`config.mk`:
```
export PLATFORM = asap7
export DESIGN_NAME = ps2_transmitter
export DESIGN_NICKNAME = d
export VERILOG_FILES = /design/src/rtl/ps2_pkg.sv /design/src/rtl/ps2_line_filter.sv /design/src/rtl/ps2_transmitter.sv
export SDC_FILE = /design/constraint.sdc
export NUM_CORES = 1
export LEC_CHECK = 0
export BUFFER_PORTS_ARGS = -buffer_cell BUFx2_ASAP7_75t_R
export CAP_MARGIN = 40
export CORE_AREA = 1 1 12.6 12.8
export CORNER = BC
export DETAILED_ROUTE_END_ITERATION = 8
export DIE_AREA = 0 0 13.6 13.8
export SYNTH_ARGS = -nofsm -noshare
export SYNTH_HDL_FRONTEND = slang
export SYNTH_HIERARCHICAL = 1
export SYNTH_MINIMUM_KEEP_SIZE = 0
export SYNTH_SLANG_ARGS = --single-unit
```
`constraint.sdc`:
```
# times in ps, capacitances in fF
create_clock -name clk -period 315 [get_ports clk]
set_clock_uncertainty 15 [all_clocks]
set_input_delay 63 -clock clk [delete_from_list [all_inputs] [get_ports clk]]
set_output_delay 63 -clock clk [all_outputs]
set_load 3 [all_outputs]
```
`src/rtl/ps2_pkg.sv`:
```
// ps2_pkg: shared states, frame constants and parity helper for the PS/2 transmitter
package ps2_pkg;
  typedef enum logic [2:0] {IDLE, INHIBIT, START, SHIFT, ACK, WAIT_IDLE, DONE} ps2_state_t;
  localparam int PS2_FRAME_BITS = 10;
  localparam int PS2_ACK_EDGE = 11;
  function automatic logic odd_parity(input logic [7:0] d);
    return ~^d;
  endfunction
endpackage

```
`src/rtl/ps2_line_filter.sv`:
```
// ps2_line_filter: 2-FF synchronizer plus a stable-level filter for one PS/2 line
module ps2_line_filter #(
  parameter int FILTER_CYCLES = 19
) (
  input  logic clk,
  input  logic rstn,
  input  logic din,
  output logic dout
);
  localparam int CW = $clog2(FILTER_CYCLES + 1);
  logic [1:0]    sync;
  logic [CW-1:0] cnt;
  always_ff @(posedge clk or negedge rstn)
    if (!rstn) begin
      sync <= 2'b11;
      cnt  <= '0;
      dout <= 1'b1;
    end else begin
      sync <= {sync[0], din};
      if (sync[1] == dout) cnt <= '0;
      else if (cnt == CW'(FILTER_CYCLES - 1)) begin
        cnt  <= '0;
        dout <= sync[1];
      end else cnt <= cnt + 1'b1;
    end
endmodule

```
`src/rtl/ps2_transmitter.sv`:
```
// ps2_transmitter: host-to-device PS/2 command sender; define PS2_TX_ACK_CHECK_EN to check the device ACK bit
module ps2_transmitter
  import ps2_pkg::*;
#(
  parameter int INHIBIT_CYCLES = 10000,
  parameter int TIMEOUT_CYCLES = 2000000,
  parameter int FILTER_CYCLES  = 19
) (
  input  logic       clk,
  input  logic       rstn,
  input  logic [7:0] tx_data,
  input  logic       tx_valid,
  output logic       tx_ready,
  output logic       tx_done,
  output logic       tx_err,
  output logic       busy,
  input  logic       kclk,
  input  logic       kdata,
  output logic       kclk_oe,
  output logic       kdata_oe
);
  localparam int CW = $clog2((INHIBIT_CYCLES > TIMEOUT_CYCLES ? INHIBIT_CYCLES : TIMEOUT_CYCLES) + 1);
`ifdef PS2_TX_ACK_CHECK_EN
  localparam ps2_state_t AFTER_STOP = ACK;
`else
  localparam ps2_state_t AFTER_STOP = WAIT_IDLE;
`endif
  ps2_state_t                state, state_n;
  logic [CW-1:0]             cnt;
  logic [3:0]                bit_cnt;
  logic [PS2_FRAME_BITS-1:0] frame;
  logic                      kclk_f, kdata_f, kclk_d, fall, tmo, fail, err_q;
  ps2_line_filter #(.FILTER_CYCLES(FILTER_CYCLES)) u_clk_filt (
    .clk(clk), .rstn(rstn), .din(kclk), .dout(kclk_f)
  );
  ps2_line_filter #(.FILTER_CYCLES(FILTER_CYCLES)) u_data_filt (
    .clk(clk), .rstn(rstn), .din(kdata), .dout(kdata_f)
  );
  assign fall     = kclk_d & ~kclk_f;
  assign tmo      = cnt == CW'(TIMEOUT_CYCLES - 1);
  assign tx_ready = state == IDLE;
  assign busy     = ~tx_ready;
  assign tx_done  = (state == DONE) & ~err_q;
  assign tx_err   = (state == DONE) & err_q;
  always_ff @(posedge clk or negedge rstn)
    if (!rstn) begin
      state   <= IDLE;
      cnt     <= '0;
      bit_cnt <= '0;
      frame   <= '1;
      err_q   <= 1'b0;
      kclk_d  <= 1'b1;
    end else begin
      state  <= state_n;
      err_q  <= fail;
      kclk_d <= kclk_f;
      cnt    <= (state == IDLE || state == START) ? '0 : cnt + 1'b1;
      if (tx_valid && tx_ready) begin
        frame   <= {1'b1, odd_parity(tx_data), tx_data};
        bit_cnt <= '0;
      end else if (state == SHIFT && fall) begin
        bit_cnt <= bit_cnt + 4'd1;
        // the first fall only ends the start bit; data[0] is already at frame[0]
        if (bit_cnt != 4'd0) frame <= {1'b1, frame[PS2_FRAME_BITS-1:1]};
      end
    end
  always_comb begin
    state_n  = state;
    fail     = 1'b0;
    kclk_oe  = 1'b0;
    kdata_oe = 1'b0;
    case (state)
      IDLE:    state_n = tx_valid ? INHIBIT : IDLE;
      INHIBIT: begin
        kclk_oe = 1'b1;
        state_n = (cnt == CW'(INHIBIT_CYCLES - 1)) ? START : INHIBIT;
      end
      START: begin
        kclk_oe  = 1'b1;
        kdata_oe = 1'b1;
        state_n  = SHIFT;
      end
      SHIFT: begin
        kdata_oe = (bit_cnt == 4'd0) | ~frame[0];
        fail     = tmo;
        state_n  = tmo ? DONE : (fall && bit_cnt == 4'(PS2_FRAME_BITS - 1)) ? AFTER_STOP : SHIFT;
      end
`ifdef PS2_TX_ACK_CHECK_EN
      ACK: begin
        fail    = tmo | (fall & bit_cnt == 4'(PS2_ACK_EDGE - 1) & kdata_f);
        state_n = fail ? DONE : fall ? WAIT_IDLE : ACK;
      end
`endif
      WAIT_IDLE: begin
        fail    = tmo;
        state_n = (tmo || (kclk_f && kdata_f)) ? DONE : WAIT_IDLE;
      end
      DONE:    state_n = IDLE;
      default: state_n = IDLE;
    endcase
  end
endmodule

```
# Word-level counts from Yosys, hierarchy flattened
# Cells that the tools add are included.
[op_classes] n_addsub=4 mul=0 div=0 n_lt_le_gt_ge=0 n_eq_ne=12 n_shift=0 n_mux=19 bitwise_logic=10 reduce_logical=17
[op_table] cell="$mux W10" count=3
[op_table] cell="$add A21 B1 Y21 const B" count=1
[op_table] cell="$eq A21 B14 Y1 const B" count=1
[op_table] cell="$eq A21 B21 Y1 const B" count=1
[op_table] cell="$mux W21" count=1
[op_table] cell="$mux W5" count=4
[op_table] cell="$pmux W3 S5" count=1
[op_table] cell="$add A5 B1 Y5 const B" count=2
[op_table] cell="$eq A5 B5 Y1 const B" count=2
[op_table] cell="$mux W4" count=2
[op_table] cell="$reduce_xnor A8 Y1" count=1
[op_table] cell="$eq A3 B2 Y1 const B" count=2
[op_table] cell="$eq A3 B3 Y1 const B" count=2
[op_table] cell="$mux W3" count=2
[op_table] cell="$not A1 Y1" count=6
[op_table] cell="$reduce_and A2 Y1" count=3
[op_table] cell="$add A4 B1 Y4 const B" count=1
[op_table] cell="$eq A4 B4 Y1 const B" count=1
[op_table] cell="$logic_and A1 B1 Y1" count=4
[op_table] cell="$logic_not A4 Y1" count=1
[op_table] cell="$mux W2" count=2
[op_table] cell="$reduce_bool A2 Y1" count=2
[op_table] cell="$reduce_bool A4 Y1" count=1
[op_table] cell="$reduce_or A2 Y1" count=2
[op_table] cell="other kinds (8)" count=14
[word_totals] reg_bits=56 latchBits=0 ramBits=0 mem_bits_ro=0 in_bits=13 output_inout_bits=6 word_cells=74 memories=0

# Depth between registers and ports, before layout
# Gate-level depths: netlist of the first run.
[logic_depth] word_depth=6 ltp_mapped=8 depth_no_buf=6

# By module
# Netlist of the first run, hierarchy kept.
[by_module_without_submodules] mod="ps2_transmitter" n_inst=1 cells_per_inst=210 area_each_um2=31.653 seq_area_each_um2=14.784
[by_module_without_submodules] mod="ps2_line_filter" n_inst=2 cells_per_inst=35 area_each_um2=5.715 seq_area_each_um2=3.033

# Worst setup path after synthesis of the first run
# OpenSTA, ideal clock, no wires.
[synth_path] path_kind="register to register" from="register, netlist name cnt[0]" to="register, netlist name cnt[16]" arrival_time_ps=205.9 required_ps=285.4 setup_slack_ps=79.5 stages_incl_launch_ff=6 path_buffers=0 synth_period_minus_slack_ps=235.5 path_cell_list="DFFASRHQNx1 OR4x2 OR3x2 OR4x1 XOR2x2 AND2x2"

# Worst setup path in the final report of the first run
[layout_path] from="register state[2]" to="output port kclk_oe"
[layout_between] elab_chain_cells=3 word_cells_on_any_way=4 cone_classes="eq/ne: 2; mux: 1; reduce/logical: 1"
[layout_lines] element="from (decl)" line_no="ps2_transmitter.sv:28" text="ps2_state_t state, state_n;"
[layout_lines] element="from (signal assigned)" line_no="ps2_transmitter.sv:54" text="state <= state_n;"
[layout_lines] element="$eq A3 B2 Y1 or $eq A3 B1 Y1 (tied branches)" line_no="ps2_transmitter.sv:72" text="case (state)"
[layout_lines] element="$reduce_or A2 Y1 (no source line) (*)"
[layout_lines] element="$mux W1 (*)" line_no="ps2_transmitter.sv:72"
[layout_lines] element="to (decl)" line_no="ps2_transmitter.sv:19" text="output logic kclk_oe,"
# Mark *: on every way between the ends. The rest lies on a longest branch, timed or not.

==> reports/metrics.cfg, run 1 <==
[status]
status = completed

[drt]
drt_iter0_drc = 67
drc = 0
wirelength_microns = 677
vias = 2666
via_per_inst = 6.13
ant_nets = 0
wl_per_cell_microns = 1.56
dr.pass1.iters = 3

[power]
p_leak_nw = 25.1
power.density_mw_per_mm2 = 7330
total_power_uw = 361
irDropWorstVdd_v = 0.00244

[setup_path]
crit_chain = NAND2x1, BUFx3, OAI21x1, BUFx2
crit_type = reg -> out
ff2ff_setup_slack_ps = 67
crit_path_start_kind = register
crit_required_ps = 237
slowest_stage = DFFASRHQNx1
worstPathArrival_ps = 193
cp_max_fo = 23
crit_family = flip-flops
cp-end-kind = primary output
max_stage_delay_ps = 63
critPathBufInv = 2

[clock_tree]
cts_tree = built
cts_sinks = 55
clk_latency_ps = 44
cts.clk_slew.worst_paths_ps = 23
cts_htree_levels = 2
cts_buffers = 5
cts-root-buf = BUFx4
clockBufferDepth = 2

[timing]
maxSlewHeadroom = 0.516
period_minus_slack_ps = 271
setup_viol = 0
hold_violations = 0
rsz0062_at_grt = false
max_freq_mhz = 3690
setup-tns-final_ps = 0
fin_hold_ws_ps = 12.0
slew_violations = 0
fin_crit_sh = 0.861
worst_slack_ps = 43.7
worstMarginPinSlew_ps = 155

[placed_design]
routabilityCongestion = 0.536
portBuffers = 18
dpl.hpwl_microns = 499
detailedPlace.worstSlack_ps = 71.5

[cells_and_area]
area_growth_pct = 14.2
nets = 361
seq_area_sq_um = 20.8
num-fill-cells = 634
drive_above_1_share = 0.255
diodes = 0
multi_input_area_sq_um = 20.0

[floorplanning]
core_sq_um = 134
rows = 43
die-area_sq_um = 188
io_pins = 19
die_w_microns = 13.6
initial_core_util = 0.321
die_height_microns = 13.8

[synth]
syn_area_sq_um = 43.1
yosys_warnings = 34
ys_ff_latch = 55
synth_area_per_cell_sq_um = 0.154
seq_area_frac_synth = 0.484
synth_cell_types = 34
synthCells = 280

[global_routing]
grt_pass1_vias = 2527
grt_first_pass_wirelength_microns = 1180
grtUsagem4 = 0.00992
grt_max_degree = 44
grt-busiest-layer = M2
grt_usage = 0.0467
gr-usage-m2 = 0.112
grtUsagem3 = 0.0962
grt_overflow_total = 0

[job]
cap_viol_max_count = 0

[min_path]
hold_class = in -> reg

==> cell usage in the layout (no fill, tap or decap), types with 3 or more instances in the layout <==
master / synthesis / final
INVx1: 22 / 22
XOR2x2: 13 / 13
OR4x1: 9 / 9
DFFASRHQNx1: 55 / 55
TIEHIx1: 3 / 55
OR2x4: 3 / 3
XNOR2x2: 6 / 6
AND3x1: 26 / 26
OR5x1: 3 / 3
BUFx2: 7 / 21
AOI21x1: 10 / 10
OA21x2: 3 / 3
OAI21x1: 12 / 12
AO21x1: 6 / 6
OR2x2: 4 / 4
OR3x4: 3 / 3
NAND2x1: 26 / 26
NOR2x1: 4 / 4
BUFx4: 0 / 5
OR3x1: 12 / 12
OA211x2: 9 / 9
AND2x2: 12 / 12
AND4x1: 11 / 11
==> per-layer routing <==
metal / vias up / part of all wire / routed length [microns]
M5: 0 / 0.015 / 10
M2: 1523 / 0.42 / 283
M4: 8 / 0.052 / 35
M3: 88 / 0.51 / 348
M6: 0 / 0 / 0
M7: - / 0 / 0
M1: 1047 / - / -
==> path summary, 6_finish.rpt <==
check                                         from                  end  cells after the start
worst max-delay path                      state[2]              kclk_oe                      4
worst min-delay path                         kdata  u_data_filt/sync[0]                      2
worst max register to register              cnt[0]              cnt[16]                      5
worst min register to register  u_clk_filt/sync[0]   u_clk_filt/sync[1]                      1
max in group asynchronous                     rstn              cnt[16]                      2
min in group asynchronous                     rstn   u_data_filt/cnt[2]                      1
==> cells in the mapped netlist <==
| cell type | number | share of area |
|---|---|---|
| OR5x1 | 3 | 0.0081 |
| AND2x2 | 12 | 0.024 |
| AND3x1 | 26 | 0.053 |
| TIEHIx1 | 3 | 0.0030 |
| OAI21x1 | 12 | 0.032 |
| BUFx2 | 7 | 0.012 |
| AOI22x1 | 1 | 0.0034 |
| NAND2x1 | 26 | 0.053 |
| AO32x1 | 2 | 0.0054 |
| BUFx3 | 4 | 0.0081 |
| OR3x4 | 3 | 0.0091 |
| OR2x2 | 4 | 0.0081 |
| OR2x4 | 3 | 0.0081 |
| BUFx6f | 2 | 0.0068 |
| AND5x1 | 2 | 0.0054 |
| XNOR2x1 | 1 | 0.0041 |
| OR3x2 | 1 | 0.0024 |
| OR3x1 | 12 | 0.024 |
| OR4x1 | 9 | 0.021 |
| XNOR2x2 | 6 | 0.022 |
| XOR2x2 | 13 | 0.048 |
| AND3x2 | 1 | 0.0024 |
| DFFASRHQNx1 | 55 | 0.48 |
| AND4x1 | 11 | 0.026 |
| AO21x1 | 6 | 0.012 |
| AO221x1 | 1 | 0.0034 |
| AOI211x1 | 2 | 0.0081 |
| AOI21x1 | 10 | 0.027 |
| AND2x4 | 2 | 0.0068 |
| NOR2x1 | 4 | 0.0081 |
| INVx1 | 22 | 0.022 |
| OA21x2 | 3 | 0.0071 |
| OR4x2 | 2 | 0.0054 |
| OA211x2 | 9 | 0.024 |
==> power breakdown <==
| group | internal, mW | leakage, nW | switching, mW |
|---|---|---|---|
| sequential | 0.173 | 6.01 | 0.00586 |
| clock | 0.0595 | 0.658 | 0.0831 |
| combinational | 0.0183 | 18.4 | 0.0204 |
==> what timing repair did <==
item,in CTS,in global routing
endpoints found under the hold margin,1,1
setup buffers,0,0
hold buffers,1,1
gates resized for setup,0,0
==> final cells by class <==
cell class / count / area share
sequential: 55 / 0.424
multi-input combinational: 187 / 0.406
tap: 86 / 0.0510
tie: 55 / 0.0489
timing repair buffer: 22 / 0.0332
inverter: 22 / 0.0196
clock buffer: 7 / 0.0154
clock inverter: 1 / 0.00207
==> flip-flops by register name (all words and copies together), names as in the netlist <==
signal	flops
bit_cnt	4
u_clk_filt/dout	1
u_data_filt/cnt	5
state	3
u_clk_filt/sync	2
u_clk_filt/cnt	5
u_data_filt/dout	1
err_q	1
u_data_filt/sync	2
frame	9
cnt	21
kclk_d	1
==> logic make-up after synthesis <==
kind of cell | share of synthesized area
simple gates | 0.266
flops | 0.484
compound gates | 0.124
buf+inv | 0.0491
xor+xnor | 0.0748
other cells | 0.00305
==> through the flow <==
stage | cells | util | instance area (sq um)
floorplan | 332 | - | 45.4
global placement | 425 | 0.359 | 48.2
detailed placement | 425 | 0.359 | 48.2
CTS | 434 | 0.366 | 49.1
global route | 435 | 0.367 | 49.2
finish | 435 | 0.367 | 49.2
No activity file was read; power rests on OpenSTA's default activity.
==> run 2: changes to the inputs <==
--- a/config.mk
+++ b/config.mk
@@ -7,10 +7,10 @@
 export LEC_CHECK = 0
 export BUFFER_PORTS_ARGS = -buffer_cell BUFx2_ASAP7_75t_R
 export CAP_MARGIN = 40
-export CORE_AREA = 1 1 12.6 12.8
+export CORE_AREA = 1 1 10.5 15.3
 export CORNER = BC
 export DETAILED_ROUTE_END_ITERATION = 8
-export DIE_AREA = 0 0 13.6 13.8
+export DIE_AREA = 0 0 11.5 16.3
 export SYNTH_ARGS = -nofsm -noshare
 export SYNTH_HDL_FRONTEND = slang
 export SYNTH_HIERARCHICAL = 1
==> run 2 against run 1 <==
Effect of this change:
- sequential cell count did not move
- clock-buffer cell count did not move
- total power rose by 4.9%
- worst setup slack improved by 2.3 ps
- sequential share of layout area fell by 0.56 points
- combinational power barely moved
- final area rose by 1.3%
- utilization rose by 0.91 points
- non-clock buffer count did not move
- sequential power barely moved
- via count rose by 1.1%
- critical endpoint unchanged
==> reports/metrics.cfg, run 2 (same netlist as run 1, synthesis figures left out) <==
[clock_tree]
cts_sinks = 55  ; unchanged
cts_buffers = 5  ; unchanged
clockBufferDepth = 2  ; unchanged
cts-root-buf = BUFx4
clk_latency_ps = 45  ; about the same
cts_hold_buffers = 2  ; +1
postCtsSetupBuffers = 0  ; unchanged
cts_htree_levels = 2  ; unchanged
postCtsResizedCells = 0  ; unchanged
cts.clk_slew.worst_paths_ps = 22  ; about the same
cts_tree = built

[min_path]
hold_class = in -> reg
whs_path_depth = 2  ; unchanged

[cells_and_area]
area_growth_pct = 15.7
final_cell_mix = DFFASRHQNx1 (55), TIEHIx1 (55), AND3x1 (26), NAND2x1 (26), INVx1 (22)
largest_reg_flops = 21  ; unchanged
diodes = 0  ; unchanged
nets = 361  ; unchanged
num-fill-cells = 685  ; +8.0%
largest-register = cnt
drive_above_1_share = 0.255  ; unchanged
top_regs = cnt x21, frame x9

[setup_path]
worstPathArrival_ps = 191  ; -2 ps
cp_max_fo = 9  ; -61%
crit_required_ps = 237  ; about the same
crit_type = reg -> out
r2r_cells = 5  ; unchanged
cp-end-kind = primary output
crit_path_start_kind = register

[drt]
wirelength_microns = 706  ; +4.3%
wl_per_cell_microns = 1.56  ; +0.14%
via_per_inst = 5.95  ; -2.9%
dr.pass1.iters = 4  ; +1
vias = 2696  ; +1.1%
drc = 0  ; unchanged
ant_nets = 0  ; unchanged
drt_iter0_drc = 83  ; +24%

[floorplanning]
core_sq_um = 133  ; -1.1%
die_height_microns = 16.3  ; +18%
die-area_sq_um = 187  ; -0.12%
die_w_microns = 11.5  ; -15%
io_pins = 19  ; unchanged
initial_core_util = 0.325  ; +0.00360
rows = 52  ; +21%

[timing]
rsz0062_at_grt = false
setup_viol = 0  ; unchanged
fin_hold_ws_ps = 11.8  ; -0.230 ps
period_minus_slack_ps = 269  ; -2.29 ps
maxSlewHeadroom = 0.507  ; -0.00883
max_freq_mhz = 3720  ; +0.85%
setup-tns-final_ps = 0  ; unchanged
worstMarginPinSlew_ps = 158  ; +2.83 ps
worst_slack_ps = 46.0  ; +2.29 ps
fin_crit_sh = 0.854  ; -0.00726
hold_violations = 0  ; unchanged
slew_violations = 0  ; unchanged

[job]
cap_viol_max_count = 0  ; unchanged

[placed_design]
routabilityCongestion = 0.534  ; -0.43%
dpl.hpwl_microns = 519  ; +4.0%
portBuffers = 18  ; unchanged
detailedPlace.worstSlack_ps = 71.1  ; -0.362 ps

[global_routing]
grt_pass1_vias = 2624  ; +3.8%
grt_first_pass_wirelength_microns = 1180  ; +0.25%
grt_usage = 0.0478  ; +0.00103
grt_overflow_total = 0  ; unchanged
grt_max_degree = 40  ; -9.1%

[power]
power.density_mw_per_mm2 = 7590  ; +3.6%
total_power_uw = 378  ; +4.9%
p_leak_nw = 25.3  ; +0.61%
irDropWorstVdd_v = 0.00303  ; +24%

[status]
status = completed

## run 2: final cells by class
type                       instances  area (sq um)  area share
multi-input combinational        187          20.0       0.401
tie                               55          2.41      0.0482
clock buffer                       7         0.919      0.0184
clock inverter                     1        0.0729     0.00146
sequential                        55          20.8       0.418
inverter                          22         0.962      0.0193
tap                              104          3.03      0.0608
timing repair buffer              22          1.63      0.0327
## run 2: worst paths after layout
kind                                     from  slack (ps)                  end
setup / recovery                     state[1]          46              kclk_oe
hold / removal                          kdata          12  u_data_filt/sync[0]
setup reg to reg                       cnt[0]          67              cnt[16]
hold reg to reg            u_clk_filt/sync[0]          16   u_clk_filt/sync[1]
max in group asynchronous                rstn         190               cnt[9]
min in group asynchronous                rstn          29           bit_cnt[0]
## run 2: through the flow
| step | cells | util | cell area (sq um) |
|---|---|---|---|
| 2_1_floorplan | 332 | - | 45.4 |
| 3_3_place_gp | 443 | 0.367 | 48.7 |
| 5_1_grt | 453 | 0.376 | 49.9 |
| 4_1_cts | 453 | 0.376 | 49.9 |
| 3_5_place_dp | 443 | 0.367 | 48.7 |
| 6_report | 453 | 0.376 | 49.9 |
## run 2: where the power goes
part / internal (mW) / switching, mW
registers: 0.173 / 0.00603
logic: 0.0184 / 0.0204
clock network: 0.0758 / 0.0844
total: 0.267 / 0.111
## run 2: per-layer routing
layer | global-route usage | wire length (microns) | up-vias
M1 | - | - | 1047
M2 | 0.0940 | 254 | 1537
M3 | 0.108 | 395 | 94
M4 | 0.0116 | 34 | 18
M5 | 0.0179 | 22 | 0
M6 | 0 | 0 | 0
M7 | 0 | 0 | -
## run 2: worst max-delay path, stage by stage, from the launching register on
cell and delay [ps]:
DFFASRHQNx1 65, INVx1 23, OR3x1 29, OAI21x1 8
BUFx2 20
==> run 3: changes to the inputs <==
--- a/config.mk
+++ b/config.mk
@@ -11,6 +11,7 @@
 export CORNER = BC
 export DETAILED_ROUTE_END_ITERATION = 8
 export DIE_AREA = 0 0 11.5 16.3
+export PLACE_DENSITY = 0.62
 export SYNTH_ARGS = -nofsm -noshare
 export SYNTH_HDL_FRONTEND = slang
 export SYNTH_HIERARCHICAL = 1
==> run 3 against run 2 <==
Effect of this change:
- final area unchanged
- total power fell by 2.7%
- highest routed layer unchanged
- via count grew 2.3%
- critical path depth stayed put
- global-route usage about the same
- final cell count is 0.22% higher
- sequential power hardly changed
- largest power group unchanged
==> reports/metrics.cfg, run 3 (same netlist as run 1, synthesis figures left out) <==
[drt]
drc = 0  ; unchanged
wirelength_microns = 710  ; +0.57%
wl_per_cell_microns = 1.56  ; +0.35%
vias = 2758  ; +2.3%
ant_nets = 0  ; unchanged
drt_iter0_drc = 90  ; +8.4%
dr.pass1.iters = 2  ; -2
via_per_inst = 6.07  ; +2.1%

[timing]
rsz0062_at_grt = false
period_minus_slack_ps = 269  ; -0.505 ps
slew_violations = 0  ; unchanged
setup_viol = 0  ; unchanged
maxSlewHeadroom = 0.605  ; +0.0983
fin_crit_sh = 0.852  ; -0.00160
setup-tns-final_ps = 0  ; unchanged
max_freq_mhz = 3720  ; +0.19%
hold_violations = 0  ; unchanged
worst_slack_ps = 46.5  ; +0.505 ps
worstMarginPinSlew_ps = 126  ; -31.5 ps

[global_routing]
grt_overflow_total = 0  ; unchanged
grt_first_pass_wirelength_microns = 1200  ; +1.9%
grt_max_degree = 31  ; -23%
grt_pass1_vias = 2618  ; -0.23%
grt_usage = 0.0480  ; +0.000243

[clock_tree]
cts_htree_levels = 2  ; unchanged
cts-root-buf = BUFx4
cts_tree = built
postCtsResizedCells = 0  ; unchanged
cts.clk_slew.worst_paths_ps = 23  ; about the same
cts_hold_buffers = 2  ; unchanged
clockBufferDepth = 2  ; unchanged
postCtsSetupBuffers = 0  ; unchanged
cts_buffers = 5  ; unchanged
clk_latency_ps = 45  ; about the same
cts_sinks = 55  ; unchanged

[setup_path]
slowest_stage = DFFASRHQNx1
max_stage_delay_ps = 65  ; about the same
crit_chain = INVx1, OR3x1, OAI21x1, BUFx2
cp_max_fo = 9  ; unchanged
cp-end-kind = primary output
crit_path_start_kind = register
crit_required_ps = 237  ; about the same
crit_type = reg -> out
worstPathArrival_ps = 191  ; about the same

[power]
irDropWorstVdd_v = 0.00269  ; -11%
p_leak_nw = 25.2  ; -0.11%
power.density_mw_per_mm2 = 7380  ; -2.7%

[cells_and_area]
fin_util = 0.376  ; unchanged
largest_reg_flops = 21  ; unchanged
instances_no_fill = 454  ; +0.22%
diodes = 0  ; unchanged
top_regs = cnt x21, frame x9
area_growth_pct = 15.7  ; unchanged
final_cell_mix = DFFASRHQNx1 (55), TIEHIx1 (55), AND3x1 (26), NAND2x1 (26), INVx1 (22)
drive_above_1_share = 0.257  ; +0.00213
nets = 362  ; +0.28%
largest-register = cnt
num-fill-cells = 666  ; -2.8%

[placed_design]
routabilityCongestion = 0.538  ; +0.79%
detailedPlace.worstSlack_ps = 70.9  ; -0.173 ps
portBuffers = 18  ; unchanged
dp_cells = 444  ; +0.23%
dpl.hpwl_microns = 528  ; +1.8%

[min_path]
hold_class = in -> reg

[floorplanning]
rows = 52  ; unchanged
core_sq_um = 133  ; unchanged
io_pins = 19  ; unchanged
initial_core_util = 0.325  ; unchanged
die_height_microns = 16.3  ; unchanged
die-area_sq_um = 187  ; unchanged
die_w_microns = 11.5  ; unchanged

[status]
status = completed

[job]
cap_viol_max_count = 0  ; unchanged

[run 3: cell types whose count changed in the layout (fill, tap and decap cells not counted)]
| cell | previous run | this run |
|---|---|---|
| BUFx8 | 1 | 0 |
| INVx3 | 1 | 0 |
| INVx4 | 0 | 1 |
| BUFx3 | 2 | 3 |
| BUFx2 | 20 | 21 |
[run 3: final cells by class]
type	count	area, sq um	share of cell area
well taps	104	3.03	0.0608
flip-flops and latches	55	20.8	0.418
tie cells	55	2.41	0.0482
clock buffers	7	0.816	0.0164
multi-input cells	187	20.0	0.401
inverters	22	0.962	0.0193
repair buffers	23	1.72	0.0345
clock inverters	1	0.0875	0.00175
[run 3: metal layers]
layer,GRT usage,up-vias,wire [microns]
M7,0,-,0
M6,0,0,0
M5,0.0170,0,21
M4,0.0107,17,29
M3,0.107,108,400
M2,0.0979,1584,258
M1,-,1049,-
[run 3: final timing paths]
check,slack [ps],startpoint,end,depth (start not counted)
max,46,state[1],kclk_oe,4
min,11,kclk,u_clk_filt/sync[0],2
max reg2reg,64,cnt[0],cnt[16],5
min reg2reg,16,u_clk_filt/sync[0],u_clk_filt/sync[1],1
max in group asynchronous,195,rstn,state[2],2
min in group asynchronous,23,rstn,bit_cnt[0],1
[run 3: power breakdown]
group	internal, mW	total (mW)	leakage, nW	switching (mW)
clock network	0.0659	0.149	0.718	0.0833
logic	0.0187	0.0394	18.5	0.0207
registers	0.173	0.179	6.01	0.00603
total	0.258	0.368	25.2	0.110
[run 3: critical path: cells and delay by family, from the launching register on]
family,cells,cell delay [ps]
DFF,1,65
buffers and inverters,2,43
and+or+nand+nor,1,28
AOI/OAI and AO/OA,1,9
[run 3: metrics by stage]
stage	area, sq um	hold slack, ps	power (mW)
after floorplan	45.4	15.8	0.214
after global placement	48.8	16.1	0.223
after detailed placement	48.8	16.3	0.224
after CTS	49.9	10.6	0.372
after global routing	49.9	9.63	0.381
final	49.9	10.8	0.368
